===== src/rtl/bram_port_arbiter.sv =====
// bram_port_arbiter: round-robin sharing of one BRAM port between two requesters, with read-return tagging and write throttling
module bram_port_arbiter #(
    parameter int DATA_WIDTH   = 96,
    parameter int ADDR_WIDTH   = 10,
    parameter int MAX_WR_BURST = 4
) (
    input  logic                  clk,
    input  logic                  rst_n,
    input  logic                  m0_req,
    input  logic                  m0_we,
    input  logic [ADDR_WIDTH-1:0] m0_addr,
    input  logic [DATA_WIDTH-1:0] m0_wdata,
    output logic                  m0_gnt,
    output logic                  m0_rvalid,
    output logic [DATA_WIDTH-1:0] m0_rdata,
    input  logic                  m1_req,
    input  logic                  m1_we,
    input  logic [ADDR_WIDTH-1:0] m1_addr,
    input  logic [DATA_WIDTH-1:0] m1_wdata,
    output logic                  m1_gnt,
    output logic                  m1_rvalid,
    output logic [DATA_WIDTH-1:0] m1_rdata,
    output logic                  bram_en,
    output logic                  bram_we,
    output logic [ADDR_WIDTH-1:0] bram_addr,
    output logic [DATA_WIDTH-1:0] bram_din,
    input  logic [DATA_WIDTH-1:0] bram_dout
);
    localparam int CW = $clog2(MAX_WR_BURST + 1);
    localparam logic [CW-1:0] WR_MAX = CW'(MAX_WR_BURST);
    typedef enum logic {ARB, DRAIN} state_t;
    state_t state;
    logic rr_ptr, s1_v, s1_id, s2_v, s2_id, fresh;
    logic sel, any, we_sel, wr_gnt;
    logic [CW-1:0] wr_cnt, wr_next;
    logic [ADDR_WIDTH-1:0] last_addr, addr_sel;
    logic [DATA_WIDTH-1:0] wdata_sel;
    always_comb begin
        sel       = (m0_req & m1_req) ? rr_ptr : m1_req;
        any       = rst_n & (state == ARB) & (m0_req | m1_req);
        we_sel    = sel ? m1_we : m0_we;
        addr_sel  = sel ? m1_addr : m0_addr;
        wdata_sel = sel ? m1_wdata : m0_wdata;
        wr_gnt    = any & we_sel;
        wr_next   = !wr_gnt ? '0 : ((s1_v | s2_v) && wr_cnt != WR_MAX) ? wr_cnt + CW'(1) : wr_cnt;
    end
    assign m0_gnt    = any & ~sel;
    assign m1_gnt    = any & sel;
    assign bram_en   = rst_n;
    assign bram_we   = wr_gnt;
    assign bram_addr = !rst_n ? '0 : any ? addr_sel : last_addr;
    assign bram_din  = wr_gnt ? wdata_sel : '0;
    // tag_s2 stays frozen across writes; fresh keeps a held return from being reported twice
    assign m0_rvalid = rst_n & fresh & s2_v & ~s2_id;
    assign m1_rvalid = rst_n & fresh & s2_v & s2_id;
    assign m0_rdata  = bram_dout;
    assign m1_rdata  = bram_dout;
    always_ff @(posedge clk) begin
        if (!rst_n) begin
            state     <= ARB;
            rr_ptr    <= 1'b0;
            s1_v      <= 1'b0;
            s1_id     <= 1'b0;
            s2_v      <= 1'b0;
            s2_id     <= 1'b0;
            fresh     <= 1'b0;
            wr_cnt    <= '0;
            last_addr <= '0;
        end else begin
            state  <= (state == ARB && wr_next == WR_MAX) ? DRAIN : ARB;
            wr_cnt <= wr_next;
            fresh  <= ~wr_gnt;
            if (any) begin
                rr_ptr    <= ~sel;
                last_addr <= addr_sel;
            end
            if (!wr_gnt) begin
                s1_v  <= any;
                s1_id <= sel;
                s2_v  <= s1_v;
                s2_id <= s1_id;
            end
        end
    end
endmodule

===== config.mk =====
export PLATFORM = asap7
export DESIGN_NAME = bram_port_arbiter
export DESIGN_NICKNAME = d
export VERILOG_FILES = /design/src/rtl/bram_port_arbiter.sv
export SDC_FILE = /design/constraint.sdc
export NUM_CORES = 1
export LEC_CHECK = 0
export ABC_AREA = 1
export BUFFER_PORTS_ARGS = -buffer_cell BUFx2_ASAP7_75t_R
export CORE_AREA = 0.5 0.5 20.9 21.1
export CORNER = TC
export CTS_BUF_LIST = BUFx8_ASAP7_75t_R BUFx16f_ASAP7_75t_R
export DETAILED_ROUTE_END_ITERATION = 16
export DIE_AREA = 0 0 21.4 21.6
export SYNTH_ARGS = -nofsm -noshare
export SYNTH_HDL_FRONTEND = slang
export SYNTH_SLANG_ARGS = --single-unit

===== constraint.sdc =====
# times in ps, capacitances in fF
create_clock -name clk -period 360 [get_ports clk]
set_input_delay 54 -clock clk [delete_from_list [all_inputs] [get_ports clk]]
set_output_delay 54 -clock clk [all_outputs]
set_load 3 [all_outputs]

Yosys cells after proc, flatten, opt, wreduce, memory -nomap -nowiden
Cells that the tools add are included.

cells by class
  $add $sub $neg = 1
  equal/unequal tests = 2
  mux-type cells = 10
  bitwise gates (word level) = 16
  reduce and logical (&&, ||, !) cells = 2

operators by type and width
  kind                                         number
  2-to-1 mux 96 bit                            2
  2-to-1 mux 10 bit                            3
  AND 1 bit                                    10
  2-to-1 mux 3 bit                             2
  inverter 1 bit                               4
  adder 3 x 1 -> 3 bit, second input constant  1
  == test 3 bit, second input constant         1
  2-to-1 mux 1 bit                             3
  != test 3 bit, second input constant         1
  logical AND 1 bit                            2
  bitwise OR 1 bit                             2

storage, ports and cells
  register bits = 20
  input port bits = 314
  output and inout port bits = 304
  word-level logic and storage cells = 40

Depth between registers and ports, before layout
Gate-level depths: netlist of run 1.

  depth in word-level cells = 8
  depth in mapped cells = 7
  mapped depth without buffers = 6

Worst setup path after synthesis of run 1
Ideal clock, no wire load.

  kind = reg-to-output
  start = register rr_ptr
  end = output port bram_din[65]
  data arrival time = 223.8 ps
  data required time = 306.0 ps
  slack = 82.2 ps
  cell stages (with the launch flop) = 7
  buffers on the path = 2
  cell sequence = DFFHQNx1 NAND2x2 BUFx3 BUFx3 AND3x1 AO21x1 AND2x2

on the way
  word-level cells in the longest chain between the ends = 4
  elaborated cells on any way between the ends = 5
  those cells by class = mux: 4; bitwise: 1

RTL lines
  what                      line  RTL
  start: declaration        33    logic rr_ptr, s1_v, s1_id, s2_v, s2_id, fresh;
  start signal: assignment  74    rr_ptr <= ~sel;
  2-to-1 mux 1 bit (*)      39    sel = (m0_req & m1_req) ? rr_ptr : m1_req;
  2-to-1 mux 1 bit          41    we_sel = sel ? m1_we : m0_we;
  AND 1 bit                 44    wr_gnt = any & we_sel;
  2-to-1 mux 96 bit (*)     52    assign bram_din = wr_gnt ? wdata_sel : '0;
  end: declaration          26    output logic [DATA_WIDTH-1:0] bram_din,

Every way passes the cells marked *; elsewhere a longest branch is shown, timed or not.

Final worst setup path of run 1
  start = register rr_ptr
  end = output port bram_din[74]

The elaborated chain is that of the path after synthesis.

==> impl_summary.txt, run 1 <==
----------------------------------------------------
[Run status]
  Run status ... complete, but fails checks
  Violations in the final reports ... setup timing

[Floorplanning]
  Die outline height ... roughly 22 um
  Die span in x ... around 21 um
  Placeable Area ... approximately 420 um^2
  Starting utilization of the core area ... 0.140
  Number of standard-cell rows in the floorplan ... 76
  Io pins ... between 600 and 700
  Die Footprint ... around 460 um^2

[Timing]
  Max-slew violation count ... 0
  Number of hold violations in the final report ... 0
  Clock skew after layout ... 1.68 ps
  Ratio of final minimum period to clock period ... 1.00
  Final critical delay including setup and external delays ... 362 ps
  Setup slack after layout ... -1.56 ps
  Slew @ Worst Pin ... around 210 ps
  Worst-case headroom to the max-slew limit ... 0.345
  Total Negative Setup Slacks ... -4.78 ps
  Max Clk Rate ... approximately 2800 MHz
  Final setup viols ... 7
  Unrepaired setup endpoints after global routing ... true

[Synth]
  Main combinational cell family by area after synthesis ... simple AND/OR/NAND/NOR gates
  Share of Yosys cell area claimed by the top area cell type ... 0.275
  Dominant cells by area after synthesis ... BUFx2_ASAP7_75t_R, AND2x2_ASAP7_75t_R, AND3x1_ASAP7_75t_R, AO21x1_ASAP7_75t_R, DFFHQNx1_ASAP7_75t_R
  Sequential fraction of the synthesis area ... 0.0994
  Compound-Gate Fraction of Synth Area ... 0.210
  Area fraction in and, or, nand and nor cells after synthesis ... 0.367
  Syn Std Cell Area ... between 50 and 60 um^2
  Synthesized netlist cell count ... 649
  Post-synthesis xor/xnor area fraction ... 0.00547
  Average size of a mapped cell ... approximately 0.090 um^2
  Cell type with the largest total area after synthesis ... BUFx2_ASAP7_75t_R
  Adder-cell share of the synthesized area ... 0
  Post-Syn Nets ... between 900 and 1000
  FF+latch count, synth ... 20
  Synthesis Warnings ... 1
  Distinct cell type count of the synthesized netlist ... 23

[Placed design]
  Detailed-placement wirelength estimate ... 1.72 mm
  Count of port buffers added during placement ... approximately 330
  Cell Count Post-Placement ... approximately 900
  Gp weighted congestion ... about 0.55

[Detailed routing]
  DRC Markers ... 0
  Count of TritonRoute iterations in the first routing pass ... 3
  Routed wire length ... approximately 2.2 mm
  Vias per std cell ... around 6.5
  Residual antenna-violating net count after detailed routing ... 0
  Starting DRT DRC Count ... 84
  Number of vias in the routed layout ... about 6000
  Drt wl/cell ... 2.40 um

[Power and ir drop]
  Total Power Consumption ... approximately 0.00036 W
  Maximum VDD drop ... roughly 1700 uV
  Leakage dissipation ... 89.2 nW
  Total power density per cell area ... between 4000 and 5000 nW/um^2

[CTS]
  CTS tree ... built
  Clk Latency, worst-skew pair ... between 40 and 50 ps
  Inserted Clock Buffers ... 3
  Deepest clock path buffer count ... 2
  H-tree lvl count ... 1
  # clock sinks ... 20
  Clock tree root driver cell ... BUFx8_ASAP7_75t_R
  Clock slew at reported path FFs ... approximately 16 ps

[Finish]
  Inserted Diodes ... 0
  Final core utilization ... 0.192
  Layout net count ... approximately 1100
  Layout overhead on the synthesized area ... 36.5%
  Share of final-layout standard cells stronger than drive strength 1 ... 0.635
  Number of non-filler instances in the completed layout ... roughly 920
  Number of fill cells in the layout ... about 1800

[GRT]
  Largest net degree at the start of global routing ... approximately 70
  Global-route congestion overflow total ... 0
  Global router's overall resource usage ... 0.0508
  Via count of the first global-routing pass ... ~5500
  Wire length of the first global-routing pass ... a little under 3 mm

[Setup path]
  Critical path capture point type ... primary output
  Arrival time at the worst endpoint ... 308 ps
  Critical Path Start Type ... flop
  Maximum fanout along the worst path ... 39
  Worst Setup Path Type ... reg2out
  Endpoint required time on the critical path ... 306 ps

[Flow run]
  Max-Cap Viols ... 0

[Hold path]
  Type of the tightest min-delay check ... in2reg

----------------------------------------------------
## cell usage in the layout, fill, tap and decap left out, types with 13 or more instances in the layout
master                instances
AO21x1_ASAP7_75t_R           98
BUFx2_ASAP7_75t_R           252
DFFHQNx1_ASAP7_75t_R         20
BUFx3_ASAP7_75t_R            57
INVx1_ASAP7_75t_R            13
AOI21x1_ASAP7_75t_R          14
AND3x1_ASAP7_75t_R          104
AND2x4_ASAP7_75t_R           46
AND2x2_ASAP7_75t_R           62
OAI21x1_ASAP7_75t_R          14
BUFx6f_ASAP7_75t_R           34
## stage by stage
| step | setup slack [ps] | hold WS (ps) | cell area [um^2] |
|---|---|---|---|
| after global routing | -7.97 | 43.1 | 80.1 |
| after global placement | 30.6 | 54.0 | 70.6 |
| after detailed placement | 27.2 | 54.1 | 70.6 |
| final | -1.56 | 43.5 | 80.1 |
| after CTS | -0.395 | 42.6 | 75.0 |
| after floorplan | 82.2 | 52.3 | 58.7 |
## cell usage after synthesis (all sizes together)
library cell / count
BUF: 241
AND2: 108
AND3: 106
AO21: 98
DFFHQN: 20
AOI21: 14
INV: 14
OAI21: 14
OR2: 11
NAND2: 10
NOR2: 5
AND4: 2
AOI211: 2
XOR2: 2
NAND3: 1
OAI22: 1
## routing by layer
metal | vias up | part of all wire | wire length, um | global-route usage
M1 | 2176 | - | - | -
M2 | 2693 | 0.32 | 712 | 0.102
M3 | 567 | 0.36 | 800 | 0.0807
M4 | 400 | 0.15 | 331 | 0.0257
M5 | 136 | 0.12 | 270 | 0.0305
M6 | 10 | 0.043 | 96 | 0.0250
M7 | - | 0.00045 | 1 | 0
## final timing paths
| check | start | to | slack, ps | depth (start not counted) |
|---|---|---|---|---|
| max | rr_ptr | bram_din[74] | -2 | 7 |
| min | m1_we | s1_id | 44 | 3 |
| max reg2reg | rr_ptr | state | 113 | 8 |
| min reg2reg | s1_id | s2_id | 54 | 1 |
## critical path, cell delays in order, from the launching register on
cell and delay (ps):
DFFHQNx1_ASAP7_75t_R 61, NAND2x2_ASAP7_75t_R 31, BUFx3_ASAP7_75t_R 27, BUFx12f_ASAP7_75t_R 19, AND3x1_ASAP7_75t_R 38, AO21x1_ASAP7_75t_R 17, AND2x2_ASAP7_75t_R 19, BUFx2_ASAP7_75t_R 22
## area by class of cell
type                       count  area, um^2  area share
tap                          152        4.43      0.0553
clock buffer                   4       0.700     0.00873
inverter                      14       0.627     0.00782
multi-input combinational    374        37.1       0.463
timing repair buffer         358        31.4       0.392
sequential                    20        5.83      0.0728
## report_power, final
part           switching, W  internal [W]  total [W]
Clock             0.0000215     0.0000376  0.0000592
Sequential       0.00000203     0.0000708  0.0000728
Combinational      0.000102      0.000128   0.000230
## timing repair
item	4_1_cts	5_1_grt
cloned	2	4
resized for setup	61	133
setup buffers	5	5
setup endpoints to repair	93	105
hold buffers	0	0
pin swaps	38	21
## registers in the layout, summed over array words and instances, names as in the netlist
signal	cells
fresh	1
wr_cnt	3
rr_ptr	1
s2_v	1
s1_id	1
s1_v	1
last_addr	10
state	1
s2_id	1
## cells by family after synthesis
kind of cell,Yosys count
XOR/XNOR,2
AND/OR/NAND/NOR,243
buffers and inverters,255
AO/OA/AOI/OAI,129
flip-flops,20
(Power assumes the default switching activity.)
==> run 2, diff against run 1 <==
ABC_AREA = unset   (was 1)
CORE_AREA = 0.5 0.5 20.8 21   (was 0.5 0.5 20.9 21.1)
DIE_AREA = 0 0 21.3 21.5   (was 0 0 21.4 21.6)
HOLD_SLACK_MARGIN = 15.0   (was unset)
==> run 2 against run 1 <==
The run now ends clean. Largest power group unchanged. Flip-flop and latch count unchanged. Global-route usage fell by 0.60 points. Register-to-register slack gained 9 ps.
==> impl_summary.txt, run 2 <==
----------------------------------------------------
[Run status]
  Run status ... finished, final reports clean

[Synth]
  Post-Syn Nets ... 939 (-2.5%)
  Top FF cell, synth ... DFFHQNx1_ASAP7_75t_R
  Average size of a mapped cell ... 0.0933 um^2 (+3.2%)
  Sequential fraction of the synthesis area ... 0.100 (+0.000646)
  Most instantiated library cell after synthesis ... BUFx2_ASAP7_75t_R
  Synthesis Warnings ... 1 (unchanged)
  FF+latch count, synth ... 20 (unchanged)
  Synthesized netlist cell count ... 625 (-3.7%)
  Share of Yosys cell area claimed by the top area cell type ... 0.296 (+0.0210)
  Cell type with the largest total area after synthesis ... AND2x2_ASAP7_75t_R
  Dominant cells by area after synthesis ... AND2x2_ASAP7_75t_R, BUFx2_ASAP7_75t_R, OA21x2_ASAP7_75t_R, DFFHQNx1_ASAP7_75t_R, OA211x2_ASAP7_75t_R
  Distinct cell type count of the synthesized netlist ... 22 (-4.3%)
  Asr flop ratio synth ... 0 (unchanged)
  Syn Std Cell Area ... 58.3 um^2 (-0.65%)
  Commonest cells in the synthesized netlist ... BUFx2_ASAP7_75t_R, AND2x2_ASAP7_75t_R, OA21x2_ASAP7_75t_R

[Finish]
  Leading cell type in the layout, fill and taps excluded ... BUFx2_ASAP7_75t_R
  Number of fill cells in the layout ... 1663 (-6.4%)
  Layout net count ... 1075 (-0.92%)
  Layout overhead on the synthesized area ... 40.6%
  Commonest cells after routing, fill and taps aside ... BUFx2_ASAP7_75t_R, AND2x2_ASAP7_75t_R, OA21x2_ASAP7_75t_R
  Largest Register ... last_addr
  Post-route cell area ... 82.0 um^2 (+2.3%)
  Largest regs ... last_addr: 10 flops, wr_cnt: 3 flops
  Flip-flop count of the largest register after layout ... 10 (unchanged)
  Inserted Diodes ... 0 (unchanged)
  Share of final-layout standard cells stronger than drive strength 1 ... 0.906 (+0.271)

[GRT]
  Global router's overall resource usage ... 0.0448 (-0.00597)
  Via count of the first global-routing pass ... 5284 (-4.0%)
  Wire length of the first global-routing pass ... 2.66 mm (-9.9%)
  Global-route congestion overflow total ... 0 (unchanged)
  Largest net degree at the start of global routing ... 56 (-18%)

[Hold path]
  Type of the tightest min-delay check ... in2reg
  Worst hold start ... rst_n

[CTS]
  Cts-stage hold buffer count ... 0 (unchanged)
  H-tree lvl count ... 1 (unchanged)
  Inserted Clock Buffers ... 3 (unchanged)
  Clk Latency, worst-skew pair ... 44 ps (about the same)
  Deepest clock path buffer count ... 2 (unchanged)
  CTS tree ... built
  # clock sinks ... 20 (unchanged)
  Clock slew at reported path FFs ... 15 ps (about the same)
  Clock tree root driver cell ... BUFx8_ASAP7_75t_R

[Timing]
  Final setup viols ... 0 (-7)
  Unrepaired setup endpoints after global routing ... true
  Total Negative Setup Slacks ... 0 ps (+4.78 ps)
  Clock skew after layout ... 1.24 ps (-0.442 ps)
  Ratio of final minimum period to clock period ... 0.995 (-0.00952)
  Slew @ Worst Pin ... 130 ps (-80.0 ps)
  Final critical delay including setup and external delays ... 358 ps (-3.43 ps)
  Worst-case headroom to the max-slew limit ... 0.595 (+0.250)
  Max Clk Rate ... 2790 MHz (+0.96%)
  Number of hold violations in the final report ... 0 (unchanged)
  Max-slew violation count ... 0 (unchanged)

[Power and ir drop]
  Combinational fraction of design power ... 0.656 (+0.021)
  Sw Share ... 0.320 (-0.0277)
  Leakage dissipation ... 101 nW (+13%)
  Total Power Consumption ... 0.000359 W (-0.87%)
  Clock network fraction of design power ... 0.136 (-0.027)
  Power Internal ... 0.000244 W (+3.3%)
  NetSw ... 0.000115 W (-8.8%)
  Maximum VDD drop ... 1920 uV (+11%)
  Total power density per cell area ... 4380 nW/um^2 (-3.1%)
  Flop pwr share ... 0.208 (+0.007)

[Detailed routing]
  M3 WL ... 797 um (-0.38%)
  Drt wl/cell ... 2.24 um (-6.5%)
  M4 layer wire length in the routed design ... 242 um (-27%)
  DRC Markers ... 0 (unchanged)
  Starting DRT DRC Count ... 64 (-24%)
  Count of TritonRoute iterations in the first routing pass ... 4 (+1)
  Number of vias in the routed layout ... 5489 (-8.2%)
  Residual antenna-violating net count after detailed routing ... 0 (unchanged)
  Routed wire length ... 2.04 mm (-7.9%)
  Wire length on M2 ... 676 um (-5.1%)
  Vias per std cell ... 6.04 (-6.9%)

[Setup path]
  Arrival time at the worst endpoint ... 304 ps (-3 ps)
  Cell repeated most along the worst path ... BUFx6f_ASAP7_75t_R
  Maximum fanout along the worst path ... 55 (+41%)
  Critical Path Start Type ... flop
  Worst Setup Path Type ... reg2out
  Critical path capture point type ... primary output
  Critical Path Max Stage Delay ... 64 ps (+3 ps)
  Buffers plus inverters on the worst setup path ... 2 (-1)
  Cells traversed along the worst timing path ... AO21x2, BUFx6f, AND2x2, OA21x2, BUFx6f
  R2R Path Start ... state
  Category of cells accounting for the largest share of critical-path delay ... compound AO/OA/AOI/OAI gates
  CP max stage cell ... DFFHQNx1_ASAP7_75t_R
  Worst setup path startpoint ... rr_ptr
  Endpoint required time on the critical path ... 306 ps (about the same)

[Floorplanning]
  Number of standard-cell rows in the floorplan ... 75 (-1.3%)
  Placeable Area ... 410 um^2 (-1.8%)
  Die outline height ... 21.5 um (-0.46%)
  Io pins ... 618 (unchanged)
  Die Footprint ... 458 um^2 (-0.93%)
  Starting utilization of the core area ... 0.142 (+0.00171)
  Die span in x ... 21.3 um (-0.47%)

[Placed design]
  Dpl cell area ... 70.5 um^2 (-0.19%)
  Detailed-placement wirelength estimate ... 1.56 mm (-9.2%)
  Gp weighted congestion ... 0.539 (-1.2%)
  Count of port buffers added during placement ... 329 (unchanged)

[Flow run]
  Max-Cap Viols ... 0 (unchanged)

----------------------------------------------------
[run 2: cell types whose count changed after synthesis, sizes merged, moves of 12 or more]
cell | previous run | this run
AND2 | 108 | 197
OAI21 | 14 | 1
OA21 | 0 | 110
AND3 | 106 | 1
AO21 | 98 | 13
AOI21 | 14 | 2
[run 2: what timing repair did]
action / in CTS / in global routing
pin swaps: 2 / 6
gates cloned: 1 / 10
gates resized for setup: 40 / 183
setup buffers: 1 / 9
endpoints found under the setup margin: 76 / 106
[run 2: metal layers]
layer / vias to the layer above / global-route usage / share of wire
M1: 2071 / - / -
M2: 2490 / 0.0812 / 0.33
M3: 425 / 0.0788 / 0.39
M4: 358 / 0.0244 / 0.12
M5: 139 / 0.0225 / 0.11
M6: 6 / 0.0267 / 0.051
M7: - / 0 / 0
[run 2: area by class of cell]
class,count,area [um^2],area share
multi-input combinational,363,35.6,0.434
clock buffer,3,0.525,0.00640
inverter,11,0.510,0.00623
tap,150,4.37,0.0534
sequential,20,5.83,0.0712
timing repair buffer,362,35.1,0.429
[run 2: power groups by stage]
stage               clock network, W  logic, W  registers [W]
finish                     0.0000487  0.000235      0.0000748
global placement                   0  0.000193      0.0000767
global route               0.0000514  0.000246      0.0000751
floorplan                          0  0.000196      0.0000763
detailed placement                 0  0.000194      0.0000767
CTS                        0.0000495  0.000201      0.0000748
[run 2: path summary, 6_finish.rpt]
kind                                     end  slack, ps  cells past startpoint
worst min register to register          s1_v         64                      1
worst max-delay path            bram_din[66]          2                      5
worst max register to register         state        122                      6
worst min-delay path            last_addr[0]         58                      2
[run 2: per-stage QoR]
step | utilization | setup WS [ps] | std cells | hold slack [ps]
CTS | 0.177 | -0.239 | 891 | 57.0
global route | 0.200 | -9.42 | 909 | 57.7
finish | 0.200 | 1.87 | 909 | 57.6
floorplan | - | 87.0 | 625 | 59.0
global placement | 0.172 | 26.1 | 886 | 63.8
detailed placement | 0.172 | 24.6 | 886 | 63.9
[run 2: cells by family after synthesis]
logic type                after synthesis  share of synthesized area
buffers and inverters                 242                      0.312
AOI/OAI and AO/OA                     142                      0.253
DFF                                    20                      0.100
xor gates and xnor gates                2                    0.00550
and+or+nand+nor                       219                      0.330
==> run 3, diff against run 2 <==
clock period = 320 ps   (was 360 ps; I/O delays follow)
==> run 3 against run 2 <==
The flow now finishes with violations (setup timing). Utilization increased by 0.17 points. Critical endpoint is now bram_din[47]. Non-clock buffer count increased by 5. Die area unchanged. Sequential share of layout area decreased by 0.061 points. Clock skew increased by 0.63 ps.
==> impl_summary.txt, run 3 (synthesis gave the netlist of run 2 again) <==
----------------------------------------------------
[Hold path]
  Type of the tightest min-delay check ... in2reg

[Timing]
  Final setup viols ... 106 (+106)
  Worst-case headroom to the max-slew limit ... 0.651 (+0.0565)
  Max-slew violation count ... 0 (unchanged)
  Setup slack after layout ... -31.5 ps (-33.4 ps)
  Ratio of final minimum period to clock period ... 1.10
  Slew @ Worst Pin ... 112 ps (-18.1 ps)
  Clock skew after layout ... 1.87 ps (+0.629 ps)
  Unrepaired setup endpoints after global routing ... true
  Max Clk Rate ... 2840 MHz
  Final critical delay including setup and external delays ... between 300 and 400 ps
  Worst hold slack across all endpoints ... 54.9 ps (-2.70 ps)
  Number of hold violations in the final report ... 0 (unchanged)

[Setup path]
  Category of cells accounting for the largest share of critical-path delay ... buffers and inverters
  Critical path capture point type ... primary output
  Maximum fanout along the worst path ... 39 (-29%)
  CP max stage cell ... DFFHQNx1_ASAP7_75t_R
  Critical Path Max Stage Delay ... 61 ps (-3 ps)
  Worst Setup Path Type ... reg2out
  Endpoint required time on the critical path ... 272 ps (-34 ps)
  Arrival time at the worst endpoint ... 304 ps (about the same)
  Buffers plus inverters on the worst setup path ... 3 (+1)
  Critical Path Start Type ... flop
  Cells traversed along the worst timing path ... AND2x2, NOR2x2, AOI21x1, INVx4, BUFx12f, OA21x2, BUFx6f

[Power and ir drop]
  Clock network fraction of design power ... 0.159 (+0.023)
  Maximum VDD drop ... 2570 uV (+34%)
  Sw Share ... 0.315 (-0.00550)
  NetSw ... 0.000131 W (+14%)
  Flop pwr share ... 0.201 (-0.007)
  Total power density per cell area ... 5060 nW/um^2 (+15%)
  Power Internal ... 0.000286 W (+17%)
  Combinational fraction of design power ... 0.640 (-0.016)
  Leakage dissipation ... 101 nW (+0.22%)

[CTS]
  # clock sinks ... 20 (unchanged)
  H-tree lvl count ... 1 (unchanged)
  Deepest clock path buffer count ... 2 (unchanged)
  Clk Latency, worst-skew pair ... 45 ps (about the same)
  CTS tree ... built
  Clock tree root driver cell ... BUFx8_ASAP7_75t_R
  Clock slew at reported path FFs ... 16 ps (about the same)
  Inserted Clock Buffers ... 3 (unchanged)

[Detailed routing]
  Number of vias in the routed layout ... 5440 (-0.89%)
  Residual antenna-violating net count after detailed routing ... 0 (unchanged)
  Starting DRT DRC Count ... 75 (+17%)
  Wire length on M2 ... 679 um (+0.44%)
  Count of TritonRoute iterations in the first routing pass ... 4 (unchanged)
  M3 WL ... 774 um (-2.9%)
  Drt wl/cell ... 2.23 um (-0.66%)
  M4 layer wire length in the routed design ... 262 um (+8.3%)
  DRC Markers ... 0 (unchanged)
  Routed wire length ... 2.04 mm (unchanged)
  Vias per std cell ... 5.95 (-1.5%)

[Placed design]
  Gp weighted congestion ... 0.546 (+1.3%)
  Detailed-placement wirelength estimate ... 1.61 mm (+3.1%)
  Count of port buffers added during placement ... 329 (unchanged)
  Worst slack at placement ... -3.98 ps (-28.6 ps)

[Finish]
  Layout overhead on the synthesized area ... 41.8%
  Largest Register ... last_addr
  Number of fill cells in the layout ... 1679 (+0.96%)
  Layout net count ... 1080 (+0.47%)
  Share of final-layout standard cells stronger than drive strength 1 ... 0.907 (about the same)
  Flip-flop count of the largest register after layout ... 10 (unchanged)
  Largest regs ... last_addr: 10 flops, wr_cnt: 3 flops
  Commonest cells after routing, fill and taps aside ... BUFx2_ASAP7_75t_R, AND2x2_ASAP7_75t_R, OA21x2_ASAP7_75t_R
  Inserted Diodes ... 0 (unchanged)
  Leading cell type in the layout, fill and taps excluded ... BUFx2_ASAP7_75t_R
  Final core utilization ... 0.202 (+0.00174)

[Run status]
  Violations in the final reports ... setup timing
  Run status ... complete, but fails checks

[Floorplanning]
  Number of standard-cell rows in the floorplan ... 75 (unchanged)
  Die span in x ... 21.3 um (unchanged)
  Placeable Area ... 410 um^2 (unchanged)
  Io pins ... 618 (unchanged)
  Starting utilization of the core area ... 0.142 (unchanged)
  Die Footprint ... 458 um^2 (unchanged)
  Die outline height ... 21.5 um (unchanged)

[GRT]
  M2 track demand over resource in global routing ... 0.0895 (+0.00826)
  M3 track utilization from global routing ... 0.0841 (+0.00532)
  Global router's overall resource usage ... 0.0478 (+0.00301)
  Wire length of the first global-routing pass ... 2.82 mm (+6.1%)
  Global-route congestion overflow total ... 0 (unchanged)
  Layer with the highest usage after global routing ... M2
  Via count of the first global-routing pass ... 5522 (+4.5%)
  GR Layer Usage M4 ... 0.0261 (+0.00169)
  Largest net degree at the start of global routing ... 45 (-20%)

[Flow run]
  Max-Cap Viols ... 0 (unchanged)

----------------------------------------------------
run 3: changes by cell type in the layout (fill, tap and decap cells not counted):
cell                 previous run  this run
BUFx16f_ASAP7_75t_R             1         4
BUFx10_ASAP7_75t_R              0         1
BUFx2_ASAP7_75t_R             248       255
AND2x2_ASAP7_75t_R            176       167
BUFx8_ASAP7_75t_R               3         5
BUFx6f_ASAP7_75t_R             90        81
BUFx12f_ASAP7_75t_R             9         3
BUFx4_ASAP7_75t_R               1         0
AND2x4_ASAP7_75t_R             21        30
BUFx3_ASAP7_75t_R              13        21
BUFx24_ASAP7_75t_R              0         1
INVx4_ASAP7_75t_R               0         1
INVx3_ASAP7_75t_R               1         0
run 3: final cells by class:
| cell class | instances | area (um^2) | share of cell area |
|---|---|---|---|
| Tap cell | 150 | 4.37 | 0.0529 |
| Multi-Input combinational cell | 363 | 36.1 | 0.437 |
| Sequential cell | 20 | 5.83 | 0.0705 |
| Inverter | 11 | 0.525 | 0.00635 |
| Timing Repair Buffer | 367 | 35.1 | 0.425 |
| Clock buffer | 4 | 0.700 | 0.00847 |
run 3: path summary, 6_finish.rpt:
path / from / endpoint / slack (ps) / cells past startpoint
hold reg to reg: s1_v / s1_v / 63 / 1
setup reg to reg: rr_ptr / state / 84 / 6
hold / removal: m1_addr[1] / last_addr[1] / 55 / 3
setup / recovery: rr_ptr / bram_din[47] / -32 / 7
run 3: worst register-to-register path, stage by stage (launching register included):
cell and delay (ps):
DFFHQNx1_ASAP7_75t_R 61, AND2x2_ASAP7_75t_R 33, NOR2x2_ASAP7_75t_R 22, AOI21x1_ASAP7_75t_R 25, INVx4_ASAP7_75t_R 21, BUFx3_ASAP7_75t_R 30
AND4x1_ASAP7_75t_R 33
run 3: timing repair:
action                                 in CTS  in global routing
endpoints found under the hold margin       0                  0
hold buffers                                0                  0
resized for setup                         158                 35
setup endpoints to repair                 107                107
pin swaps                                   4                  5
setup buffers                               4                  9
cloned                                      3                  5
run 3: metrics by stage:
stage,setup TNS [ps],power [W],cells,area [um^2]
CTS,-2410,0.000408,903,80.1
global route,-3779,0.000434,915,82.7
finish,-2542,0.000418,915,82.7
global placement,-22.9,0.000310,892,71.7
floorplan,0,0.000307,625,58.3
detailed placement,-77.7,0.000311,892,71.7
run 3: power groups by stage:
stage / sequential (W) / clock, W / combinational (W)
3_3_place_gp: 0.0000862 / 0 / 0.000224
2_1_floorplan: 0.0000859 / 0 / 0.000221
6_report: 0.0000839 / 0.0000664 / 0.000268
5_1_grt: 0.0000841 / 0.0000694 / 0.000281
3_5_place_dp: 0.0000862 / 0 / 0.000224
4_1_cts: 0.0000840 / 0.0000669 / 0.000257
run 3: routing by layer:
metal / vias up / share of wire
M7: - / 0
M6: 4 / 0.051
M5: 144 / 0.11
M4: 353 / 0.13
M3: 436 / 0.38
M2: 2421 / 0.33
M1: 2082 / -
